Note: the PDK is modified. The flow below ran on ASAP7 with modified .lib files, in which the cells' delays, pin capacitances and power were randomly rescaled. The results are therefore not those of the original ASAP7. The other PDK files (.lef, .gds, wire RC) are unchanged.

$ cat config.mk
export PLATFORM = asap7
export DESIGN_NAME = instr_mem_loader_flat
export DESIGN_NICKNAME = d
export VERILOG_FILES = /design/src/rtl/instr_mem_loader_if.sv /design/src/rtl/instr_mem_loader.sv /design/src/flat_wrapper.sv
export SDC_FILE = /design/constraint.sdc
export NUM_CORES = 1
export LEC_CHECK = 0
export BUFFER_PORTS_ARGS = -buffer_cell BUFx3_ASAP7_75t_R
export CORE_UTILIZATION = 55
export CORNER = TC
export DETAILED_ROUTE_END_ITERATION = 10
export HOLD_SLACK_MARGIN = 8.0
export PLACE_DENSITY = 0.85
export REMOVE_ABC_BUFFERS = 1
export SLEW_MARGIN = 20
export SYNTH_ARGS = -nofsm -noshare
export SYNTH_HDL_FRONTEND = slang
export SYNTH_SLANG_ARGS = --single-unit
export TC_NLDM_LIB_FILES = /design/modified/asap7sc7p5t_AO_RVT_TT_nldm_211120.lib /design/modified/asap7sc7p5t_INVBUF_RVT_TT_nldm_220122.lib /design/modified/asap7sc7p5t_OA_RVT_TT_nldm_211120.lib /design/modified/asap7sc7p5t_SIMPLE_RVT_TT_nldm_211120.lib /design/modified/asap7sc7p5t_SEQ_RVT_TT_nldm_220123.lib
$ cat constraint.sdc
# times in ps, capacitances in fF
create_clock -name clk -period 596 [get_ports clk]
set_input_delay 119.2 -clock clk [delete_from_list [all_inputs] [get_ports clk]]
set_output_delay 119.2 -clock clk [all_outputs]
set_load 2 [all_outputs]
$ cat src/rtl/instr_mem_loader_if.sv
// ---------------------------------------------------------------------------
// instr_mem_loader_if
//   Bundles the loader's byte-stream handshake and the instruction-memory
//   write port.
//   Byte stream : in_valid, in_data[7:0], in_last (source -> loader),
//                 in_ready (loader -> source)
//   Memory port : mem_we, mem_addr[AW-1:0], mem_wd[31:0] (loader -> memory)
//   master modport: the byte source / memory side (testbench, host).
//   slave  modport: the loader itself.
// ---------------------------------------------------------------------------
interface instr_mem_loader_if #(
    parameter int AW = 32
);
    logic          in_valid;
    logic [7:0]    in_data;
    logic          in_last;
    logic          in_ready;
    logic          mem_we;
    logic [AW-1:0] mem_addr;
    logic [31:0]   mem_wd;

    modport master (
        output in_valid, in_data, in_last,
        input  in_ready, mem_we, mem_addr, mem_wd
    );

    modport slave (
        input  in_valid, in_data, in_last,
        output in_ready, mem_we, mem_addr, mem_wd
    );
endinterface

$ cat src/rtl/instr_mem_loader.sv
// ---------------------------------------------------------------------------
// instr_mem_loader
//   Assembles a little-endian byte stream into 32-bit instruction words and
//   writes them to instruction memory at byte addresses 0, 4, 8, ...
//   Holds the core off (busy) while loading.
//   Ports:
//     clk, rst      : clock, asynchronous active-high reset
//     start_i       : one-cycle pulse starting a session (IDLE/DONE only)
//     bus           : byte stream + memory write port (slave modport)
//     busy_o        : high while loading/writing
//     done_o        : session finished (normally or by overflow)
//     err_o         : overflow, sticky until next start or reset
//     word_count_o  : words written in this session
// ---------------------------------------------------------------------------
module instr_mem_loader #(
    parameter int  DEPTH = 1024,
    parameter int  AW    = 32,
    localparam int WCW   = $clog2(DEPTH) + 1
) (
    input  logic               clk,
    input  logic               rst,
    input  logic               start_i,
    instr_mem_loader_if.slave  bus,
    output logic               busy_o,
    output logic               done_o,
    output logic               err_o,
    output logic [WCW-1:0]     word_count_o
);

    typedef enum logic [1:0] {
        S_IDLE  = 2'd0,
        S_LOAD  = 2'd1,
        S_WRITE = 2'd2,
        S_DONE  = 2'd3
    } state_t;

    state_t          state_q;
    logic [1:0]      idx_q;
    logic [31:0]     asm_q;
    logic            last_q;     // word being written carried in_last
    logic [WCW-1:0]  wc_q;
    logic            err_q;
    logic            in_ready_q;
    logic            mem_we_q;
    logic [AW-1:0]   mem_addr_q;
    logic [31:0]     mem_wd_q;
    logic            busy_q;
    logic            done_q;

    logic            accept;
    logic [31:0]     word_d;

    // in_ready_q is only ever high in LOAD, so it doubles as the state qualifier.
    always_comb begin
        accept = bus.in_valid && in_ready_q;
        word_d = asm_q;
        word_d[{idx_q, 3'b000} +: 8] = bus.in_data;
    end

    always_ff @(posedge clk or posedge rst) begin
        if (rst) begin
            state_q    <= S_IDLE;
            idx_q      <= '0;
            asm_q      <= '0;
            last_q     <= 1'b0;
            wc_q       <= '0;
            err_q      <= 1'b0;
            in_ready_q <= 1'b0;
            mem_we_q   <= 1'b0;
            mem_addr_q <= '0;
            mem_wd_q   <= '0;
            busy_q     <= 1'b0;
            done_q     <= 1'b0;
        end else begin
            case (state_q)
                S_IDLE, S_DONE: begin
                    if (start_i) begin
                        state_q    <= S_LOAD;
                        idx_q      <= '0;
                        asm_q      <= '0;
                        last_q     <= 1'b0;
                        wc_q       <= '0;
                        err_q      <= 1'b0;
                        in_ready_q <= 1'b1;
                        busy_q     <= 1'b1;
                        done_q     <= 1'b0;
                    end
                end
                S_LOAD: begin
                    if (accept) begin
                        if (wc_q == WCW'(DEPTH)) begin
                            // Memory already full: drop the byte, flag, stop.
                            state_q    <= S_DONE;
                            err_q      <= 1'b1;
                            in_ready_q <= 1'b0;
                            busy_q     <= 1'b0;
                            done_q     <= 1'b1;
                        end else if (idx_q == 2'd3 || bus.in_last) begin
                            // Unfilled upper bytes of a short word stay 0
                            // because asm_q was cleared after the last write.
                            state_q    <= S_WRITE;
                            in_ready_q <= 1'b0;
                            mem_we_q   <= 1'b1;
                            mem_addr_q <= AW'({wc_q, 2'b00});
                            mem_wd_q   <= word_d;
                            last_q     <= bus.in_last;
                        end else begin
                            asm_q <= word_d;
                            idx_q <= idx_q + 2'd1;
                        end
                    end
                end
                S_WRITE: begin
                    mem_we_q <= 1'b0;
                    wc_q     <= wc_q + 1'b1;
                    idx_q    <= '0;
                    asm_q    <= '0;
                    if (last_q) begin
                        state_q <= S_DONE;
                        busy_q  <= 1'b0;
                        done_q  <= 1'b1;
                    end else begin
                        state_q    <= S_LOAD;
                        in_ready_q <= 1'b1;
                    end
                end
                default: begin
                    state_q    <= S_IDLE;
                    in_ready_q <= 1'b0;
                    mem_we_q   <= 1'b0;
                    busy_q     <= 1'b0;
                    done_q     <= 1'b0;
                end
            endcase
        end
    end

    assign bus.in_ready  = in_ready_q;
    assign bus.mem_we    = mem_we_q;
    assign bus.mem_addr  = mem_addr_q;
    assign bus.mem_wd    = mem_wd_q;
    assign busy_o        = busy_q;
    assign done_o        = done_q;
    assign err_o         = err_q;
    assign word_count_o  = wc_q;

endmodule

$ cat src/flat_wrapper.sv
// flat-port wrapper written by rule: the top's interface ports become plain ports
module instr_mem_loader_flat 
#(
    parameter int  DEPTH = 1024,
    parameter int  AW    = 32,
    localparam int WCW   = $clog2(DEPTH) + 1
)
  (clk, rst, start_i, busy_o, done_o, err_o, word_count_o, bus_in_valid, bus_in_data, bus_in_last, bus_in_ready, bus_mem_we, bus_mem_addr, bus_mem_wd);
  instr_mem_loader_if #(.AW(AW)) bus_i ();
  input  logic clk;
  input  logic rst;
  input  logic start_i;
  output logic busy_o;
  output logic done_o;
  output logic err_o;
  output logic [WCW-1:0] word_count_o;
  input wire logic [$bits(bus_i.in_valid)-1:0] bus_in_valid;
  input wire logic [$bits(bus_i.in_data)-1:0] bus_in_data;
  input wire logic [$bits(bus_i.in_last)-1:0] bus_in_last;
  output wire logic [$bits(bus_i.in_ready)-1:0] bus_in_ready;
  output wire logic [$bits(bus_i.mem_we)-1:0] bus_mem_we;
  output wire logic [$bits(bus_i.mem_addr)-1:0] bus_mem_addr;
  output wire logic [$bits(bus_i.mem_wd)-1:0] bus_mem_wd;
  assign bus_i.in_valid = bus_in_valid;
  assign bus_i.in_data = bus_in_data;
  assign bus_i.in_last = bus_in_last;
  assign bus_in_ready = bus_i.in_ready;
  assign bus_mem_we = bus_i.mem_we;
  assign bus_mem_addr = bus_i.mem_addr;
  assign bus_mem_wd = bus_i.mem_wd;
  instr_mem_loader #(.DEPTH(DEPTH), .AW(AW)) u_core (.clk(clk), .rst(rst), .start_i(start_i), .bus(bus_i), .busy_o(busy_o), .done_o(done_o), .err_o(err_o), .word_count_o(word_count_o));
endmodule
$ cat asap7_excerpts/config.mk
# Some lines of asap7/config.mk
# The design's config.mk overrides what is set with ?=.
export DONT_USE_CELLS          = *x1p*_ASAP7* *xp*_ASAP7*
export DONT_USE_CELLS          += SDF* ICG*
export PLACE_DENSITY ?= 0.60
export MIN_ROUTING_LAYER       ?= M2
export MIN_CLK_ROUTING_LAYER   ?= M4
export MAX_ROUTING_LAYER       ?= M7
$ cat asap7_excerpts/tech.lef
# Some lines of asap7/lef/asap7_tech_1x_201209.lef
LAYER M1
  TYPE ROUTING ;
  DIRECTION VERTICAL ;
  PITCH 0.036 ;
  WIDTH 0.018 ;
END M1
LAYER M2
  TYPE ROUTING ;
  DIRECTION HORIZONTAL ;
  WIDTH 0.018 ;
  PITCH 0.045 0.036 ;
END M2
LAYER M3
  TYPE ROUTING ;
  DIRECTION VERTICAL ;
  PITCH 0.036 ;
  WIDTH 0.018 ;
END M3
LAYER M4
  TYPE ROUTING ;
  DIRECTION HORIZONTAL ;
  PITCH 0.048 ;
  WIDTH 0.024 ;
END M4
LAYER M5
  TYPE ROUTING ;
  DIRECTION VERTICAL ;
  PITCH 0.048 ;
  WIDTH 0.024 ;
END M5
LAYER M6
  TYPE ROUTING ;
  DIRECTION HORIZONTAL ;
  PITCH 0.064 ;
  WIDTH 0.032 ;
END M6
LAYER M7
  TYPE ROUTING ;
  DIRECTION VERTICAL ;
  PITCH 0.064 ;
  WIDTH 0.032 ;
  TYPE ROUTING ;
  DIRECTION VERTICAL ;
END M7
# Some lines of asap7/lef/asap7sc7p5t_28_R_1x_220121a.lef
SITE asap7sc7p5t
  CLASS CORE ;
  SIZE 0.054 BY 0.270 ;
END asap7sc7p5t
$ cat asap7_excerpts/setRC.tcl
# Some lines of asap7/setRC.tcl
# Resistance in kohm and capacitance in fF, per um of wire. Final timing uses extracted values instead.
set_layer_rc -layer M2 -resistance 4.62311E-02 -capacitance 1.84542E-01
set_layer_rc -layer M3 -resistance 3.63251E-02 -capacitance 1.53955E-01
set_layer_rc -layer M4 -resistance 2.03083E-02 -capacitance 1.89434E-01
set_layer_rc -layer M5 -resistance 1.93005E-02 -capacitance 1.71593E-01
set_layer_rc -layer M6 -resistance 1.18619E-02 -capacitance 1.76146E-01
set_layer_rc -layer M7 -resistance 1.25311E-02 -capacitance 1.47030E-01
set_wire_rc -signal -resistance 3.23151E-02 -capacitance 1.73323E-01
set_wire_rc -clock -resistance 5.13971E-02 -capacitance 1.44549E-01
$ cat asap7_excerpts/modified/cells.lib
/* Modified .lib (not the original ASAP7 values) */
/* An excerpt, not the whole library; the values are the modified ones that the flow read. Cells:
   for some kinds of gate, the type with the most total area after synthesis of run 1. It also
   covers part of the worst setup path after layout of run 1. Some of that path's arcs have their
   delay table, with only the index points near the path's slews and loads. Of an arc's conditions,
   only those that set its delay on the path are kept. The other tables are samples, cut to their
   first index points. Units and nominal conditions, the same in each file, are given once.
   Everything else is left out. */
/* /design/modified/asap7sc7p5t_AO_RVT_TT_nldm_211120.lib (modified) */
library (asap7sc7p5t_AO_RVT_TT_nldm_211120) {
  delay_model : table_lookup;
  capacitive_load_unit (1,ff);
  leakage_power_unit : "1pW";
  time_unit : "1ps";
  voltage_unit : "1V";
  nom_voltage : 0.7;
  lu_table_template (delay_template_7x7_x1) {
    variable_1 : input_net_transition;
    variable_2 : total_output_net_capacitance;
  }
  cell (AO21x1_ASAP7_75t_R) {
    area : 0.08748;
    leakage_power () {
      value : 300.906;
    }
    pin (Y) {
      direction : output;
      function : "(A1 * A2) + (B)";
      max_capacitance : 46.08;
      timing () {
        related_pin : "A1";
        timing_sense : positive_unate;
        timing_type : combinational;
        cell_rise (delay_template_7x7_x1) {
          index_1 ("5, 10");
          index_2 ("0.72, 1.44, 2.88");
          values ( \
            "18.3431, 21.9433, 28.4854", \
            "19.5619, 23.1604, 29.6965" \
          );
        }
      }
    }
    pin (A1) {
      direction : input;
      capacitance : 0.717272;
      rise_capacitance : 0.717272;
      fall_capacitance : 0.706248;
    }
    pin (A2) {
      direction : input;
      capacitance : 0.735326;
      rise_capacitance : 0.735326;
      fall_capacitance : 0.734797;
    }
    pin (B) {
      direction : input;
      capacitance : 0.736251;
      rise_capacitance : 0.728218;
      fall_capacitance : 0.736251;
    }
  }
}
/* /design/modified/asap7sc7p5t_INVBUF_RVT_TT_nldm_220122.lib (modified) */
library (asap7sc7p5t_INVBUF_RVT_TT_nldm_211120) {
  lu_table_template (delay_template_7x7_x1) {
    variable_1 : input_net_transition;
    variable_2 : total_output_net_capacitance;
  }
  cell (BUFx2_ASAP7_75t_R) {
    area : 0.0729;
    leakage_power () {
      value : 321.965;
    }
    pin (Y) {
      direction : output;
      function : "A";
      max_capacitance : 92.16;
    }
    pin (A) {
      direction : input;
      capacitance : 0.582364;
      rise_capacitance : 0.582364;
      fall_capacitance : 0.582311;
    }
  }
  cell (BUFx6f_ASAP7_75t_R) {
    area : 0.1458;
    pin (Y) {
      direction : output;
      function : "A";
      max_capacitance : 184.32;
      timing () {
        related_pin : "A";
        timing_sense : positive_unate;
        timing_type : combinational;
        cell_fall (delay_template_7x7_x1) {
          index_1 ("20, 40");
          index_2 ("46.08, 92.16, 184.32");
          values ( \
            "58.4473, 90.035, 153.179", \
            "66.3127, 98.0593, 161.214" \
          );
        }
      }
    }
    pin (A) {
      direction : input;
      capacitance : 1.31113;
      rise_capacitance : 1.30984;
      fall_capacitance : 1.31113;
    }
  }
  cell (INVx1_ASAP7_75t_R) {
    area : 0.04374;
    leakage_power () {
      value : 123.804;
    }
    pin (Y) {
      direction : output;
      function : "!A";
      max_capacitance : 46.08;
      timing () {
        related_pin : "A";
        timing_sense : negative_unate;
        timing_type : combinational;
        cell_rise (delay_template_7x7_x1) {
          index_1 ("40, 80, 160, 320");
          index_2 ("2.88, 5.76");
          values ( \
            "29.9303, 42.3596", \
            "41.0651, 57.5788", \
            "56.2447, 79.257", \
            "76.5945, 109.023" \
          );
        }
      }
    }
    pin (A) {
      direction : input;
      capacitance : 0.675722;
      rise_capacitance : 0.675722;
      fall_capacitance : 0.675415;
    }
  }
}
/* /design/modified/asap7sc7p5t_OA_RVT_TT_nldm_211120.lib (modified) */
library (asap7sc7p5t_OA_RVT_TT_nldm_211120) {
  lu_table_template (delay_template_7x7_x1) {
    variable_1 : input_net_transition;
    variable_2 : total_output_net_capacitance;
  }
  power_lut_template (power_template_7x7_x1) {
    variable_1 : input_transition_time;
    variable_2 : total_output_net_capacitance;
  }
  cell (OA21x2_ASAP7_75t_R) {
    area : 0.10206;
    leakage_power () {
      value : 327.192;
    }
    pin (Y) {
      direction : output;
      function : "(A1 * B) + (A2 * B)";
      max_capacitance : 92.16;
      timing () {
        related_pin : "B";
        timing_sense : positive_unate;
        timing_type : combinational;
        when : "(A1 * !A2)";
        cell_rise (delay_template_7x7_x1) {
          index_1 ("20, 40, 80, 160");
          index_2 ("1.44, 2.88, 5.76");
          values ( \
            "23.7185, 27.1683, 33.1669", \
            "27.5375, 31.0293, 37.0804", \
            "33.2691, 36.856, 42.9749", \
            "41.2777, 45.0345, 51.3019" \
          );
        }
      }
      internal_power () {
        related_pin : "B";
        when : "(!A1 * A2)";
        rise_power (power_template_7x7_x1) {
          index_1 ("5, 10");
          index_2 ("1.44, 2.88, 5.76");
          values ( \
            "0.154469, 0.161933, 0.169507", \
            "0.151176, 0.158415, 0.166182" \
          );
        }
      }
    }
    pin (A1) {
      direction : input;
      capacitance : 0.693355;
      rise_capacitance : 0.683931;
      fall_capacitance : 0.693355;
    }
    pin (A2) {
      direction : input;
      capacitance : 0.731114;
      rise_capacitance : 0.729905;
      fall_capacitance : 0.731114;
    }
    pin (B) {
      direction : input;
      capacitance : 0.715817;
      rise_capacitance : 0.715817;
      fall_capacitance : 0.706389;
    }
  }
}
/* /design/modified/asap7sc7p5t_SIMPLE_RVT_TT_nldm_211120.lib (modified) */
library (asap7sc7p5t_SIMPLE_RVT_TT_nldm_211120) {
  lu_table_template (delay_template_7x7_x1) {
    variable_1 : input_net_transition;
    variable_2 : total_output_net_capacitance;
  }
  power_lut_template (power_template_7x7_x1) {
    variable_1 : input_transition_time;
    variable_2 : total_output_net_capacitance;
  }
  cell (AND3x1_ASAP7_75t_R) {
    area : 0.08748;
    leakage_power () {
      value : 124.942;
    }
    pin (Y) {
      direction : output;
      function : "(A * B * C)";
      max_capacitance : 46.08;
      timing () {
        related_pin : "A";
        timing_sense : positive_unate;
        timing_type : combinational;
        cell_rise (delay_template_7x7_x1) {
          index_1 ("5, 10");
          index_2 ("0.72, 1.44");
          values ( \
            "20.37, 23.8876", \
            "21.5751, 25.1367" \
          );
        }
      }
    }
    pin (A) {
      direction : input;
      capacitance : 0.754886;
      rise_capacitance : 0.754051;
      fall_capacitance : 0.754886;
    }
    pin (B) {
      direction : input;
      capacitance : 0.707859;
      rise_capacitance : 0.707859;
      fall_capacitance : 0.692609;
    }
    pin (C) {
      direction : input;
      capacitance : 0.706931;
      rise_capacitance : 0.706931;
      fall_capacitance : 0.690275;
    }
  }
  cell (MAJx2_ASAP7_75t_R) {
    area : 0.13122;
    leakage_power () {
      value : 513.233;
    }
    pin (Y) {
      direction : output;
      function : "(A * B) + (A * C) + (B * C)";
      max_capacitance : 92.16;
      timing () {
        related_pin : "A";
        timing_sense : positive_unate;
        timing_type : combinational;
        cell_rise (delay_template_7x7_x1) {
          index_1 ("5, 10, 20");
          index_2 ("1.44, 2.88");
          values ( \
            "25.7317, 30.2977", \
            "27.4833, 32.0402", \
            "31.3242, 35.8633" \
          );
        }
      }
    }
    pin (A) {
      direction : input;
      capacitance : 0.741046;
      rise_capacitance : 0.740595;
      fall_capacitance : 0.741046;
    }
    pin (B) {
      direction : input;
      capacitance : 1.39836;
      rise_capacitance : 1.38727;
      fall_capacitance : 1.39836;
    }
    pin (C) {
      direction : input;
      capacitance : 1.18917;
      rise_capacitance : 1.18917;
      fall_capacitance : 1.18814;
    }
  }
  cell (NAND2x1_ASAP7_75t_R) {
    area : 0.08748;
    leakage_power () {
      value : 231.738;
    }
    pin (Y) {
      direction : output;
      function : "(!A) + (!B)";
      max_capacitance : 46.08;
      timing () {
        related_pin : "B";
        timing_sense : negative_unate;
        timing_type : combinational;
        cell_rise (delay_template_7x7_x1) {
          index_1 ("160, 320");
          index_2 ("0.72, 1.44");
          values ( \
            "30.1466, 38.0623", \
            "42.7694, 53.0719" \
          );
        }
        cell_fall (delay_template_7x7_x1) {
          index_1 ("40, 80, 160");
          index_2 ("1.44, 2.88, 5.76");
          values ( \
            "15.2093, 20.8504, 29.4792", \
            "19.2491, 27.0184, 38.746", \
            "23.9585, 34.6187, 50.6772" \
          );
        }
      }
      internal_power () {
        related_pin : "B";
        rise_power (power_template_7x7_x1) {
          index_1 ("5, 10");
          index_2 ("0.72, 1.44, 2.88");
          values ( \
            "0.12991, 0.135077, 0.139263", \
            "0.124799, 0.128848, 0.133531" \
          );
        }
      }
    }
    pin (A) {
      direction : input;
      capacitance : 1.0694;
      rise_capacitance : 1.0694;
      fall_capacitance : 1.03029;
    }
    pin (B) {
      direction : input;
      capacitance : 1.06956;
      rise_capacitance : 1.06795;
      fall_capacitance : 1.06956;
    }
  }
  cell (NOR2x1_ASAP7_75t_R) {
    area : 0.08748;
    leakage_power () {
      value : 179.718;
    }
    pin (Y) {
      direction : output;
      function : "(!A * !B)";
      max_capacitance : 46.08;
      timing () {
        related_pin : "A";
        timing_sense : negative_unate;
        timing_type : combinational;
        cell_rise (delay_template_7x7_x1) {
          index_1 ("5, 10, 20");
          index_2 ("0.72, 1.44, 2.88");
          values ( \
            "7.88173, 10.2644, 14.9582", \
            "9.15863, 11.5601, 16.2783", \
            "11.186, 13.8582, 18.6017" \
          );
        }
      }
    }
    pin (A) {
      direction : input;
      capacitance : 1.24169;
      rise_capacitance : 1.19504;
      fall_capacitance : 1.24169;
    }
    pin (B) {
      direction : input;
      capacitance : 1.2613;
      rise_capacitance : 1.2613;
      fall_capacitance : 1.25824;
    }
  }
  cell (OR3x1_ASAP7_75t_R) {
    area : 0.08748;
    leakage_power () {
      value : 209.427;
    }
    pin (Y) {
      direction : output;
      function : "(A) + (B) + (C)";
      max_capacitance : 46.08;
    }
    pin (A) {
      direction : input;
      capacitance : 0.585594;
      rise_capacitance : 0.585594;
      fall_capacitance : 0.583518;
    }
    pin (B) {
      direction : input;
      capacitance : 0.547531;
      rise_capacitance : 0.536326;
      fall_capacitance : 0.547531;
    }
    pin (C) {
      direction : input;
      capacitance : 0.547815;
      rise_capacitance : 0.535563;
      fall_capacitance : 0.547815;
    }
  }
  cell (OR4x1_ASAP7_75t_R) {
    area : 0.10206;
    pin (Y) {
      direction : output;
      function : "(A) + (B) + (C) + (D)";
      max_capacitance : 46.08;
      timing () {
        related_pin : "A";
        timing_sense : positive_unate;
        timing_type : combinational;
        cell_fall (delay_template_7x7_x1) {
          index_1 ("20, 40");
          index_2 ("1.44, 2.88");
          values ( \
            "45.1858, 52.8237", \
            "51.8021, 59.3803" \
          );
        }
      }
    }
    pin (A) {
      direction : input;
      capacitance : 0.590213;
      rise_capacitance : 0.590213;
      fall_capacitance : 0.586573;
    }
    pin (B) {
      direction : input;
      capacitance : 0.546336;
      rise_capacitance : 0.535663;
      fall_capacitance : 0.546336;
    }
    pin (C) {
      direction : input;
      capacitance : 0.542299;
      rise_capacitance : 0.531659;
      fall_capacitance : 0.542299;
    }
    pin (D) {
      direction : input;
      capacitance : 0.56156;
      rise_capacitance : 0.549244;
      fall_capacitance : 0.56156;
    }
  }
  cell (TIEHIx1_ASAP7_75t_R) {
    area : 0.04374;
    leakage_power () {
      value : 2.12194;
    }
    pin (H) {
      direction : output;
      function : "1";
    }
  }
  cell (XNOR2x1_ASAP7_75t_R) {
    area : 0.17496;
    leakage_power () {
      value : 383.374;
    }
    pin (Y) {
      direction : output;
      function : "(A * B) + (!A * !B)";
      max_capacitance : 46.08;
      timing () {
        related_pin : "A";
        timing_sense : positive_unate;
        timing_type : combinational;
        when : "B";
        cell_rise (delay_template_7x7_x1) {
          index_1 ("5, 10, 20");
          index_2 ("0.72, 1.44");
          values ( \
            "24.969, 27.7838", \
            "26.8285, 29.5195", \
            "30.8836, 33.5612" \
          );
        }
      }
    }
    pin (A) {
      direction : input;
      capacitance : 1.82347;
      rise_capacitance : 1.78363;
      fall_capacitance : 1.82347;
    }
    pin (B) {
      direction : input;
      capacitance : 1.81962;
      rise_capacitance : 1.80653;
      fall_capacitance : 1.81962;
    }
  }
}
/* /design/modified/asap7sc7p5t_SEQ_RVT_TT_nldm_220123.lib (modified) */
library (asap7sc7p5t_SEQ_RVT_TT_nldm_220123) {
  lu_table_template (delay_template_7x7) {
    variable_1 : input_net_transition;
    variable_2 : total_output_net_capacitance;
  }
  power_lut_template (passive_power_template_7x1) {
    variable_1 : input_transition_time;
  }
  cell (DFFASRHQNx1_ASAP7_75t_R) {
    area : 0.37908;
    leakage_power () {
      value : 660.791;
    }
    pin (QN) {
      direction : output;
      function : "IQN";
      max_capacitance : 46.08;
      timing () {
        related_pin : "CLK";
        timing_sense : non_unate;
        timing_type : rising_edge;
        cell_fall (delay_template_7x7) {
          index_1 ("10, 20, 40, 80");
          index_2 ("5.76, 11.52");
          values ( \
            "87.317, 110.234", \
            "90.882, 113.801", \
            "96.894, 119.829", \
            "105.612, 128.55" \
          );
        }
      }
    }
    pin (CLK) {
      direction : input;
      capacitance : 0.45827;
      rise_capacitance : 0.45827;
      fall_capacitance : 0.456485;
      internal_power () {
        when : "(!D * !RESETN * !SETN * !QN)";
        rise_power (passive_power_template_7x1) {
          index_1 ("5, 10, 20");
          values ( \
            "0.208271, 0.206004, 0.202198" \
          );
        }
      }
    }
    pin (D) {
      direction : input;
      capacitance : 0.556062;
      rise_capacitance : 0.556062;
      fall_capacitance : 0.553167;
    }
    pin (RESETN) {
      direction : input;
      capacitance : 0.732392;
      rise_capacitance : 0.732392;
      fall_capacitance : 0.729951;
    }
    pin (SETN) {
      direction : input;
      capacitance : 1.06866;
      rise_capacitance : 1.06647;
      fall_capacitance : 1.06866;
    }
    ff (IQN,IQNN) {
      clear : "!SETN";
      clocked_on : "CLK";
      next_state : "!D";
      preset : "!RESETN";
    }
  }
}
(results with the modified .lib)
# [Word-level counts from Yosys, hierarchy flattened]
# Cells that the tools add are included.
[totals] regBits=96 in_bits=13 out_inout_bits=80 wordCells=91
[op_classes] add_sub_neg=3 eq_ne=14 n_shift=2 mux=43 bitwise_logic=1 reduce_logical=16
[ops] op="32-bit 2-to-1 mux" count=4
[ops] op="32-bit one-hot mux with 3 select lines" count=1
[ops] op="32-bit bitwise mux" count=1
[ops] op="8-bit by 7-bit variable shift with 32-bit output (first input constant)" count=1
[ops] op="8-bit by 7-bit variable part select with 32-bit output" count=1
[ops] op="4-bit AND reduction" count=6
[ops] op="11-bit one-hot mux with 2 select lines" count=1
[ops] op="1-bit 2-to-1 mux" count=18
[ops] op="2-bit 2-to-1 mux" count=9
[ops] op="2-bit one-hot mux with 3 select lines" count=2
[ops] op="11-bit by 1-bit adder with 11-bit output (second input constant)" count=1
[ops] op="11-bit == test (second input constant)" count=1
[ops] op="11-bit 2-to-1 mux" count=1
[ops] op="1-bit one-hot mux with 3 select lines" count=3
[ops] op="2-bit by 1-bit inequality test with 1-bit output (second input constant)" count=4
[ops] op="2-bit inequality test (second input constant)" count=4
[ops] op="5-bit negator with 7-bit output" count=1
[ops] op="2-bit == test (second input constant)" count=3
[ops] op="1-bit one-hot mux with 2 select lines" count=3
[ops] op="2-bit nonzero test" count=3
[ops] op="5-bit AND reduction" count=1
[ops] op="3-bit by 1-bit inequality test with 1-bit output (second input constant)" count=1
[ops] op="3-bit AND reduction" count=1
[ops] op="2-bit by 1-bit adder with 2-bit output (second input constant)" count=1
[ops] op="7 further kinds" count=7

# [Logic depth before layout (Yosys ltp)]
# Gate-level depths: netlist of run 1.
[depth] depth_word=7 mapped_depth=8 mapped_depth_nobuf=5

# [Worst setup path after synthesis of run 1]
# OpenSTA, ideal clock, no wires.
[synth_timing] path_type="reg2reg" start="register u_core.wc_q[3], in the netlist u_core.word_count_o[3]" end="register u_core.wc_q[10], in the netlist u_core.word_count_o[10]" setup_ps=8.4 arrival_ps=332.3 required_time_ps=587.6 setup_slack_ps=255.3 path_stages_with_launch=6 n_path_buf=0 period_less_slack_ps=340.7 cell_sequence="DFFASRHQNx1 OR5x1 OR4x1 OR4x1 XNOR2x1 AND2x2"
[synth_between] elab_chain_len=2
[synth_rtl] element="start: declaration" line_no="instr_mem_loader.sv:41" source="logic [WCW-1:0] wc_q;"
[synth_rtl] element="start signal: assignment" line_no="instr_mem_loader.sv:115" source="wc_q <= wc_q + 1'b1;"
[synth_rtl] element="11-bit by 1-bit adder with 11-bit output" line_no="instr_mem_loader.sv:115"
[synth_rtl] element="11-bit one-hot mux with 2 select lines" line_no="instr_mem_loader.sv:75" source="case (state_q)"
# Every way passes these cells.
# A chain may end at the register's enable or synchronous reset.

# [Worst setup path in the final report of run 1]
[layout_timing] start="register u_core.state_q[0]" end="register u_core.mem_addr_q[2], in the netlist u_core.bus.mem_addr[2]"
[layout_between] elab_chain_len=2
[layout_rtl] element="start: declaration" line_no="instr_mem_loader.sv:37" source="state_t state_q;"
[layout_rtl] element="start signal: assignment" line_no="instr_mem_loader.sv:62" source="state_q <= S_IDLE;"
[layout_rtl] element="start signal: assignment" line_no="instr_mem_loader.sv:78" source="state_q <= S_LOAD;"
[layout_rtl] element="start signal: assignment" line_no="instr_mem_loader.sv:93" source="state_q <= S_DONE;"
[layout_rtl] element="2-bit by 1-bit == test with 1-bit output" line_no="instr_mem_loader.sv:75"
[layout_rtl] element="4-bit AND reduction (no source line)"
[layout_rtl] element="end signal: assignment" line_no="instr_mem_loader.sv:104" source="mem_addr_q <= AW'({wc_q, 2'b00});"
[layout_rtl] element="end: declaration" line_no="instr_mem_loader.sv:45" source="logic [AW-1:0] mem_addr_q;"
# Every way passes these cells.

# [The excerpt's cells in the synthesized netlist of run 1]
[synth_cell_usage] lib_cell="DFFASRHQNx1" count=96 total_area_um2=36.392
[synth_cell_usage] lib_cell="OA21x2" count=51 total_area_um2=5.205
[synth_cell_usage] lib_cell="NAND2x1" count=52 total_area_um2=4.549
[synth_cell_usage] lib_cell="INVx1" count=92 total_area_um2=4.024
[synth_cell_usage] lib_cell="AO21x1" count=42 total_area_um2=3.674
[synth_cell_usage] lib_cell="AND3x1" count=32 total_area_um2=2.799
[synth_cell_usage] lib_cell="BUFx2" count=38 total_area_um2=2.770
[synth_cell_usage] lib_cell="NOR2x1" count=25 total_area_um2=2.187
[synth_cell_usage] lib_cell="OR3x1" count=7 total_area_um2=0.612
[synth_cell_usage] lib_cell="OR4x1" count=6 total_area_um2=0.612
[synth_cell_usage] lib_cell="XNOR2x1" count=1 total_area_um2=0.175
[synth_cell_usage] lib_cell="BUFx6f" count=1 total_area_um2=0.146
[synth_cell_usage] lib_cell="MAJx2" count=1 total_area_um2=0.131
[synth_cell_usage] lib_cell="TIEHIx1" count=1 total_area_um2=0.044
[synth_cell_usage] lib_cell="types not in the excerpt (15)" count=69 total_area_um2=7.786
[synth_cell_usage] lib_cell="all cells" count=514 total_area_um2=71.107

# [Cell delays on the worst setup path of the routed design of run 1]
# Loads are pin plus wire capacitance. Wire resistance can move a delay away from a plain table lookup.
[layout_path_start] path_type="reg2reg" launch_clk_at_ps=86.0
[layout_arcs] lib_cell="DFFASRHQNx1" arc="CLK -> QN" edge_in_out="rise -> fall" wire_delay_in_ps=0.0 input_transition_ps=34.2 output_load_fF=10.91 cell_delay_ps=115.0
[layout_arcs] lib_cell="INVx1" arc="A -> Y" edge_in_out="fall -> rise" wire_delay_in_ps=1.0 input_transition_ps=99.4 output_load_fF=3.30 cell_delay_ps=47.3
[layout_arcs] lib_cell="NAND2x1" arc="B -> Y" edge_in_out="rise -> fall" wire_delay_in_ps=0.2 input_transition_ps=56.4 output_load_fF=3.71 cell_delay_ps=26.1
[layout_arcs] lib_cell="OR4x1" arc="A -> Y" edge_in_out="fall -> fall" wire_delay_in_ps=0.2 input_transition_ps=33.3 output_load_fF=1.44 cell_delay_ps=49.6
[layout_arcs] lib_cell="BUFx6f" arc="A -> Y" edge_in_out="fall -> fall" wire_delay_in_ps=0.1 input_transition_ps=22.4 output_load_fF=87.74 cell_delay_ps=49.7
[layout_arcs] lib_cell="NAND2x1" arc="B -> Y" edge_in_out="fall -> rise" wire_delay_in_ps=86.7 input_transition_ps=291.6 output_load_fF=0.83 cell_delay_ps=42.0
[layout_arcs] lib_cell="OA21x2" arc="B -> Y" edge_in_out="rise -> rise" wire_delay_in_ps=0.0 input_transition_ps=45.6 output_load_fF=0.65 cell_delay_ps=26.4
[layout_path_end] arrival_ps=530.3 required_time_ps=662.8 setup_slack_ps=132.5

(results with the modified .lib)
==> metrics, run 1 <==
status=finished clean; Residual DRC=0; M2 WL=421 µm; M4 routed WL=149 µm; share of the yosys chip area belonging to registers=51.2%; wire per inst=1.73 µm; clock root cell=BUFx4; DR iter-0 viols=136; gr busiest metal=M2; Worst R2R Path Depth=6; vias post-DR=4,911; RSZ-0062 raised after global routing=false; wire length on M3=684 µm; hold_buf cts=0; hold_ws=43.1 ps; P per Cell Area=9970 nW/µm²; DR pass1 iterations=3; setup slack at placement=197 ps; post-detailed-route via-to-cell ratio=6.49; final critical-path share of the clock period=77.8%; fin crit period=464 ps; Core Footprint=126 µm²; r2r setup slk=132 ps; global route overflow=0; Die ar.=179 µm²; Worst VDD drop=2.94 mV; largest net degree at the start of global routing=88; nets=684; Placer Congestion=0.549; library cells used by synthesis=29; Synth Register Bits=96; Final Core Density=67.0%; mapped cell area=71.1 µm²; Die H=13.4 µm; Final WS setup=132 ps; # clock sinks=96; post_cts resized=0; Rows=41; number of port buffers=71; hpwl dp=936 µm; Initial Util=56.6%; H-tree Lvls=3; TritonCTS clock tree=built; Antenna diodes=0; Final ANT Viol Nets=0; Critical Path Max Stage Delay=115 ps; Design Area, Final=84.2 µm²; Lkg Pwr=125 nW; Routed WL=1.31 mm; most used cell, CP=NAND2x1; worst hold path type=in2async; Least-Margin Pin Slew=312 ps; Max Clock Skew=5.91 ps; crit path kind=reg2reg; first-pass GRT wire length=2.15 mm; M3 Use GR=19.6%; Cells after Synth=514; Final Hold Viols=0; Achievable Freq=2.16 GHz; Area Overhead vs Synth=18.4%; cell breakdown of the critical path=INVx1 > NAND2x1 > OR4x1 > BUFx6f > NAND2x1 > OA21x2; MaxCap Viol Count=0; WP data required=663 ps; Max Fanout on Critical Path=87; M2 Resource Use GR=19.9%; grt M4 use=3.01%; Area after DPL=81.6 µm²; max-slew violation count=0; YS warnings=1; Worst Setup End Kind=flip-flop; I/O pin count=93; vias in the first global route=4,616; slew margin rel.=2.37%; TNS Setup=0 ps; Global Route Usage Sum=9.35%; Setup crit start kind=flip-flop; Mapped Avg Cell Area=0.138 µm²; clock buffer count from CTS=9; Final Setup Violations=0; slowest stage cell, crit path=DFFASRHQNx1; Skew-Pair Late Insertion Delay=87 ps; Filler Cell Count=669; Arr. time, crit path=530 ps; clock buffer depth=2; Die X=13.4 µm; share of cells above drive strength 1=23.9%; Post-CTS Repair Setup Buffers=0; CTS clk-pin slew, worst paths=34 ps
[metrics by stage]
step	total power, mW	cells
6_report	0.839	757
5_1_grt	0.873	757
4_1_cts	0.840	755
3_5_place_dp	0.718	740
3_3_place_gp	0.710	740
2_1_floorplan	0.600	583
[Yosys cell counts]
| library cell | instances | area [µm²] |
|---|---|---|
| AND4x1 | 2 | 0.204 |
| OA211x2 | 2 | 0.233 |
| OA22x2 | 1 | 0.146 |
| BUFx6f | 1 | 0.146 |
| BUFx2 | 38 | 2.77 |
| NAND2x1 | 52 | 4.55 |
| AND2x2 | 7 | 0.612 |
| OAI21x1 | 7 | 0.816 |
| TIEHIx1 | 1 | 0.0437 |
| NOR2x1 | 25 | 2.19 |
| AO21x1 | 42 | 3.67 |
| BUFx4f | 3 | 0.350 |
| OR4x1 | 6 | 0.612 |
| AND3x1 | 32 | 2.80 |
| OR2x2 | 5 | 0.437 |
| BUFx3 | 4 | 0.350 |
| OR5x1 | 1 | 0.117 |
| AO32x1 | 28 | 3.27 |
| NOR3x1 | 1 | 0.160 |
| DFFASRHQNx1 | 96 | 36.4 |
| AOI21x1 | 4 | 0.467 |
| TIELOx1 | 1 | 0.0437 |
| OR3x1 | 7 | 0.612 |
| AND5x2 | 1 | 0.292 |
| MAJx2 | 1 | 0.131 |
| XNOR2x1 | 1 | 0.175 |
| OAI22x1 | 2 | 0.292 |
| INVx1 | 92 | 4.02 |
| OA21x2 | 51 | 5.21 |
[state kept, by name, indices dropped and copies added, names as in the netlist]
name / flops
u_core.asm_q: 32
u_core.bus.mem_wd: 32
u_core.bus.mem_addr: 11
u_core.word_count_o: 11
u_core.idx_q: 2
u_core.state_q: 2
u_core.bus.in_ready: 1
u_core.bus.mem_we: 1
u_core.busy_o: 1
u_core.done_o: 1
u_core.err_o: 1
u_core.last_q: 1
[area by class of cell]
type / instances / area, µm² / share of cell area (%)
flip-flops and latches: 96 / 36.4 / 43.2
multi-input cells: 278 / 27.0 / 32.1
repair buffers: 77 / 7.26 / 8.63
tie cells: 117 / 5.12 / 6.08
inverters: 92 / 4.05 / 4.82
well taps: 82 / 2.39 / 2.84
clock buffers: 12 / 1.74 / 2.06
clock inverters: 3 / 0.233 / 0.277
[worst max-delay path, delay by kind of cell, from the launching register on]
family	cells	cell delay (ps)
AOI/OAI and AO/OA	1	26
buffers and inverters	2	97
DFF	1	115
and+or+nand+nor	3	118
[logic make-up (layout without fill, tap and decap cells)]
logic type                 after synthesis  in the layout  synth area share [%]
AOI/OAI and AO/OA                      137            137                  19.8
and+or+nand+nor                        139            139                  17.7
buffers and inverters                  138            184                  10.7
DFF                                     96             96                  51.2
other                                    2            117                 0.123
adders and majority gates                1              1                 0.185
xor gates and xnor gates                 1              1                 0.246
[final timing paths]
kind,from,end
max,u_core.state_q[0]$_DFFE_PP0P_,u_core.bus.mem_addr[2]$_DFFE_PP0P_
min,rst,u_core.last_q$_DFFE_PP0P_
max reg2reg,u_core.state_q[0]$_DFFE_PP0P_,u_core.bus.mem_addr[2]$_DFFE_PP0P_
min reg2reg,u_core.bus.in_ready$_DFFE_PP0P_,u_core.bus.in_ready$_DFFE_PP0P_
max in group asynchronous,rst,u_core.asm_q[11]$_DFFE_PP0P_
min in group clk,u_core.bus.in_ready$_DFFE_PP0P_,u_core.bus.in_ready$_DFFE_PP0P_
[power by group]
group,total [mW],internal (mW),switching (mW)
logic,0.455,0.204,0.251
clock network,0.124,0.0602,0.0637
registers,0.260,0.204,0.0561
total,0.839,0.469,0.371
[cells in the final DEF (no fill, tap or decap), drive strengths merged, types with 21 or more instances in the layout]
| cell type | count |
|---|---|
| INV | 95 |
| TIELO | 21 |
| BUF | 89 |
| DFFASRHQN | 96 |
| NAND2 | 52 |
| TIEHI | 96 |
| OA21 | 51 |
| AO21 | 42 |
| AO32 | 28 |
| AND3 | 32 |
| NOR2 | 25 |
[layer usage]
layer  share of wire, %  vias up
M1                    -     1860
M2                   32     2634
M3                   52      349
M4                   11       68
M5                  4.1        0
M6                    0        0
M7                    0        -
Note: power is estimated with default switching activity, not from simulation.
==> run 2, diff against run 1 <==
==> constraint.sdc (replaced) <==
# times in ps, capacitances in fF
create_clock -name clk -period 460 [get_ports clk]
set_input_delay 92 -clock clk [delete_from_list [all_inputs] [get_ports clk]]
set_output_delay 92 -clock clk [all_outputs]
set_load 2 [all_outputs]
(results with the modified .lib)
==> metrics, run 2 (same netlist as run 1, synthesis figures left out) <==
Die ar.=179 µm²; Final WS setup=68.8 ps; Worst R2R Path Depth=6; area of the multi-input gates=27.0 µm²; Routed WL=1.34 mm; setup slack at placement=87.3 ps; Worst Setup End Kind=flip-flop; first-pass GRT wire length=2.23 mm; status=finished clean; DR pass1 iterations=4; Antenna diodes=0; I/O pin count=93; FF+latch area=36.4 µm²; Achievable Freq=2.56 GHz; CTS clk-pin slew, worst paths=35 ps; Die H=13.4 µm; clock root cell=BUFx4; Worst VDD drop=4.00 mV; TNS Setup=0 ps; Worst Setup SP=u_core.state_q[0]$_DFFE_PP0P_; hold_ws=21.4 ps; Filler Cell Count=658; # clock sinks=96; placed cells=743; Global Route Usage Sum=9.58%; crit path kind=reg2reg; post_cts resized=0; most frequent cells in the layout=DFFASRHQNx1 (96), TIEHIx1 (96), INVx1 (91); Arr. time, crit path=459 ps; Setup crit start kind=flip-flop; max-slew violation count=0; Final ANT Viol Nets=0; Finished Layout Cells=759; TritonCTS clock tree=built; largest net degree at the start of global routing=47; hold_buf cts=0; P per Cell Area=13,100 nW/µm²; reg-to-reg startpoint=u_core.state_q[0]$_DFFE_PP0P_; R2R Path End=u_core.bus.mem_wd[17]$_DFFE_PP0P_; Area Overhead vs Synth=18.3%; RSZ-0062 raised after global routing=false; Residual DRC=0; MaxCap Viol Count=0; Max Fanout on Critical Path=46; worst hold path type=in2async; Post-CTS Repair Setup Buffers=0; share of cells above drive strength 1=24.1%; slew margin rel.=62.6%; Placer Congestion=0.546; final critical-path share of the clock period=85.0%; clock buffer depth=2; Initial Util=56.6%; Max Clock Skew=7.36 ps; hpwl dp=988 µm; M2 Resource Use GR=20.3%; Final Hold Viols=0; r2r setup slk=69 ps; M3 Use GR=20.3%; DR iter-0 viols=99; H-tree Lvls=3; Final Setup Violations=0; wire per inst=1.77 µm; Least-Margin Pin Slew=120 ps; Skew-Pair Late Insertion Delay=87 ps; fin crit period=391 ps; number of port buffers=71; nets=685; Core Footprint=126 µm²; vias in the first global route=4,709; global route overflow=0; post-detailed-route via-to-cell ratio=6.57; Rows=41; vias post-DR=4,985; CP endpoint=u_core.bus.mem_wd[17]$_DFFE_PP0P_; clock buffer count from CTS=9; gr busiest metal=M3; Die X=13.4 µm; WP data required=528 ps; Lkg Pwr=125 nW; grt M4 use=3.14%
[run 2: cell types whose count changed in the layout (fill, tap and decap cells not counted), sizes merged]
cell | previous run | this run
BUF | 89 | 92
INV | 95 | 94
[run 2: layout make-up]
cell class                 instances  share of cell area [%]
multi-input combinational        278                    32.1
sequential                        96                    43.3
inverter                          92                    4.82
timing repair buffer              78                    8.32
clock buffer                      14                    2.39
tap                               82                    2.84
clock inverter                     2                   0.191
tie                              117                    6.08
[run 2: worst min-delay path by stage]
| stage | startpoint | cells past startpoint | endpoint | slack (ps) |
|---|---|---|---|---|
| floorplan | u_core.bus.in_ready$_DFFE_PP0P_ | 1 | u_core.bus.in_ready$_DFFE_PP0P_ | 59 |
| global placement | u_core.bus.in_ready$_DFFE_PP0P_ | 1 | u_core.bus.in_ready$_DFFE_PP0P_ | 60 |
| detailed placement | u_core.bus.mem_we$_DFFE_PP0P_ | 1 | u_core.bus.mem_we$_DFFE_PP0P_ | 62 |
| CTS | rst | 2 | u_core.bus.mem_wd[25]$_DFFE_PP0P_ | 21 |
| global route | rst | 2 | u_core.bus.mem_wd[25]$_DFFE_PP0P_ | 18 |
| finish | rst | 2 | u_core.bus.mem_wd[25]$_DFFE_PP0P_ | 21 |
[run 2: worst max-delay path, stage by stage, from the launching register on]
cell and delay, ps:
DFFASRHQNx1 114, INVx1 48, NAND2x1 27, OR4x1 57
BUFx6f 52, NAND2x1 27, OA21x2 24
[run 2: per-layer routing]
metal	vias to the layer above	routed length (µm)
M1	1863	-
M2	2696	423
M3	353	713
M4	73	155
M5	0	53
M6	0	0
M7	-	0
[run 2: report_power, final]
group	internal (mW)	switching [mW]	leakage (nW)
logic	0.264	0.325	82.2
registers	0.264	0.0753	36.0
clock network	0.0889	0.0814	6.83
[run 2: through the flow]
stage	power, mW	cell area [µm²]	utilization (%)
6_report	1.10	84.1	67.0
2_1_floorplan	0.777	72.5	-
3_3_place_gp	0.921	81.9	65.3
4_1_cts	1.10	84.1	67.0
3_5_place_dp	0.933	81.9	65.3
5_1_grt	1.14	84.1	67.0
==> run 3, diff against run 2 <==
--- a/config.mk
+++ b/config.mk
@@ -12,6 +12,7 @@
 export HOLD_SLACK_MARGIN = 8.0
 export PLACE_DENSITY = 0.85
 export REMOVE_ABC_BUFFERS = 1
+export SKIP_LAST_GASP = 1
 export SLEW_MARGIN = 20
 export SYNTH_ARGS = -nofsm -noshare
 export SYNTH_HDL_FRONTEND = slang
==> constraint.sdc (replaced) <==
# times in ps, capacitances in fF
create_clock -name clk -period 440 [get_ports clk]
set_input_delay 88 -clock clk [delete_from_list [all_inputs] [get_ports clk]]
set_output_delay 88 -clock clk [all_outputs]
set_load 2 [all_outputs]
(results with the modified .lib)
==> metrics, run 3 (same netlist as run 1, synthesis figures left out) <==
Lkg Pwr=125 nW; RSZ-0062 raised after global routing=false; placed cells=744; Final ANT Viol Nets=0; # clock sinks=96; Final Hold Viols=0; clock buffer depth=2; vias post-DR=5,023; final critical-path share of the clock period=83.6%; hold_buf cts=0; Area Overhead vs Synth=18.5%; Max Clock Skew=7.05 ps; fin crit period=368 ps; Filler Cell Count=657; worst hold path type=in2async; clock root cell=BUFx4; Routed WL=1.33 mm; nets=686; Core Footprint=126 µm²; Final Setup Violations=0; setup slack at placement=84.5 ps; Die X=13.4 µm; Achievable Freq=2.72 GHz; largest net degree at the start of global routing=46; global route overflow=0; I/O pin count=93; max-slew violation count=0; M2 WL=423 µm; DR iter-0 viols=118; slew margin rel.=60.7%; DR pass1 iterations=4; Gate power share=53.6%; Antenna diodes=0; Global Route Usage Sum=9.23%; first-pass GRT wire length=2.13 mm; wire length on M3=678 µm; most frequent cells in the layout=DFFASRHQNx1 (96), TIEHIx1 (96), INVx1 (91); Worst Setup End Kind=flip-flop; post-detailed-route via-to-cell ratio=6.61; CTS clk-pin slew, worst paths=35 ps; vias in the first global route=4,555; hpwl dp=950 µm; WP data required=507 ps; hold_ws=25.6 ps; cell breakdown of the critical path=AND4x1 > AND5x2 > OR4x1 > BUFx6f > NAND2x1 > OA21x2; Switching Fraction=43.7%; wire per inst=1.75 µm; TritonCTS clock tree=built; Die H=13.4 µm; part of the power in registers=30.6%; Initial Util=56.6%; Placer Congestion=0.558; Setup crit start kind=flip-flop; Residual DRC=0; Max Fanout on Critical Path=45; Arr. time, crit path=434 ps; Critical Path Max Stage Delay=97 ps; DR top layer=M5; Worst VDD drop=4.63 mV; M4 routed WL=166 µm; P per Cell Area=13,700 nW/µm²; Die ar.=179 µm²; slowest stage cell, crit path=DFFASRHQNx1; number of port buffers=71; Post-CTS Repair Setup Buffers=0; Tot Pwr=1.15 mW; Net Switching=0.504 mW; Rows=41; share of cells above drive strength 1=24.2%; Finished Layout Cells=760; clock power share=15.8%; crit path kind=reg2reg; Skew-Pair Late Insertion Delay=86 ps; Final WS setup=72.2 ps; post_cts resized=0; status=finished clean; Internal=0.650 mW; H-tree Lvls=3; Least-Margin Pin Slew=126 ps; MaxCap Viol Count=0; clock buffer count from CTS=9
-- run 3: cell types whose count changed in the layout (fill, tap and decap cells not counted) --
| cell | previous run | this run |
|---|---|---|
| BUFx2 | 1 | 0 |
| BUFx10 | 2 | 1 |
| BUFx8 | 1 | 3 |
| BUFx3 | 75 | 76 |
-- run 3: layer usage --
layer / vias up / GRT usage, %
M7: - / 0
M6: 0 / 0
M5: 0 / 3.47
M4: 73 / 2.81
M3: 407 / 18.8
M2: 2678 / 20.5
M1: 1865 / -
-- run 3: stage by stage --
| stage | util (%) | area, µm² | setup TNS, ps |
|---|---|---|---|
| final | 67.1 | 84.3 | 0 |
| after global routing | 67.1 | 84.3 | 0 |
| after CTS | 67.1 | 84.3 | 0 |
| after detailed placement | 65.3 | 82.0 | 0 |
| after global placement | 65.3 | 82.0 | 0 |
| after floorplan | - | 72.5 | -13944 |
-- run 3: power groups by stage --
| stage | Sequential [mW] | Combinational, mW | Clock (mW) |
|---|---|---|---|
| after floorplan | 0.363 | 0.450 | 0 |
| after global routing | 0.359 | 0.647 | 0.191 |
| final | 0.353 | 0.619 | 0.183 |
| after detailed placement | 0.360 | 0.616 | 0 |
| after CTS | 0.354 | 0.620 | 0.183 |
| after global placement | 0.357 | 0.608 | 0 |
-- run 3: layout make-up --
class / count / area, µm² / area share (%)
clock buffer: 14 / 2.08 / 2.47
clock inverter: 2 / 0.160 / 0.190
inverter: 92 / 4.05 / 4.81
multi-input combinational: 278 / 27.0 / 32.0
sequential: 96 / 36.4 / 43.2
tap: 82 / 2.39 / 2.84
tie: 117 / 5.12 / 6.07
timing repair buffer: 79 / 7.09 / 8.41
-- run 3: final timing paths --
check	start	end	slack (ps)	depth (start not counted)
hold / removal	rst	u_core.busy_o$_DFFE_PP0P_	26	2
setup / recovery	u_core.word_count_o[5]$_DFFE_PP0P_	u_core.bus.mem_wd[22]$_DFFE_PP0P_	72	6
max in group asynchronous	rst	u_core.bus.mem_wd[18]$_DFFE_PP0P_	297	3
min in group clk	bus_in_data[3]	u_core.asm_q[11]$_DFFE_PP0P_	37	2
hold reg to reg	u_core.bus.in_ready$_DFFE_PP0P_	u_core.bus.in_ready$_DFFE_PP0P_	59	1
setup reg to reg	u_core.word_count_o[5]$_DFFE_PP0P_	u_core.bus.mem_wd[22]$_DFFE_PP0P_	72	6
-- run 3: critical path: cells and delay by family, from the launching register on --
kind,cells,cell delay (ps)
flip-flops,1,97
AO/OA/AOI/OAI,1,23
buffers and inverters,1,53
AND/OR/NAND/NOR,4,154
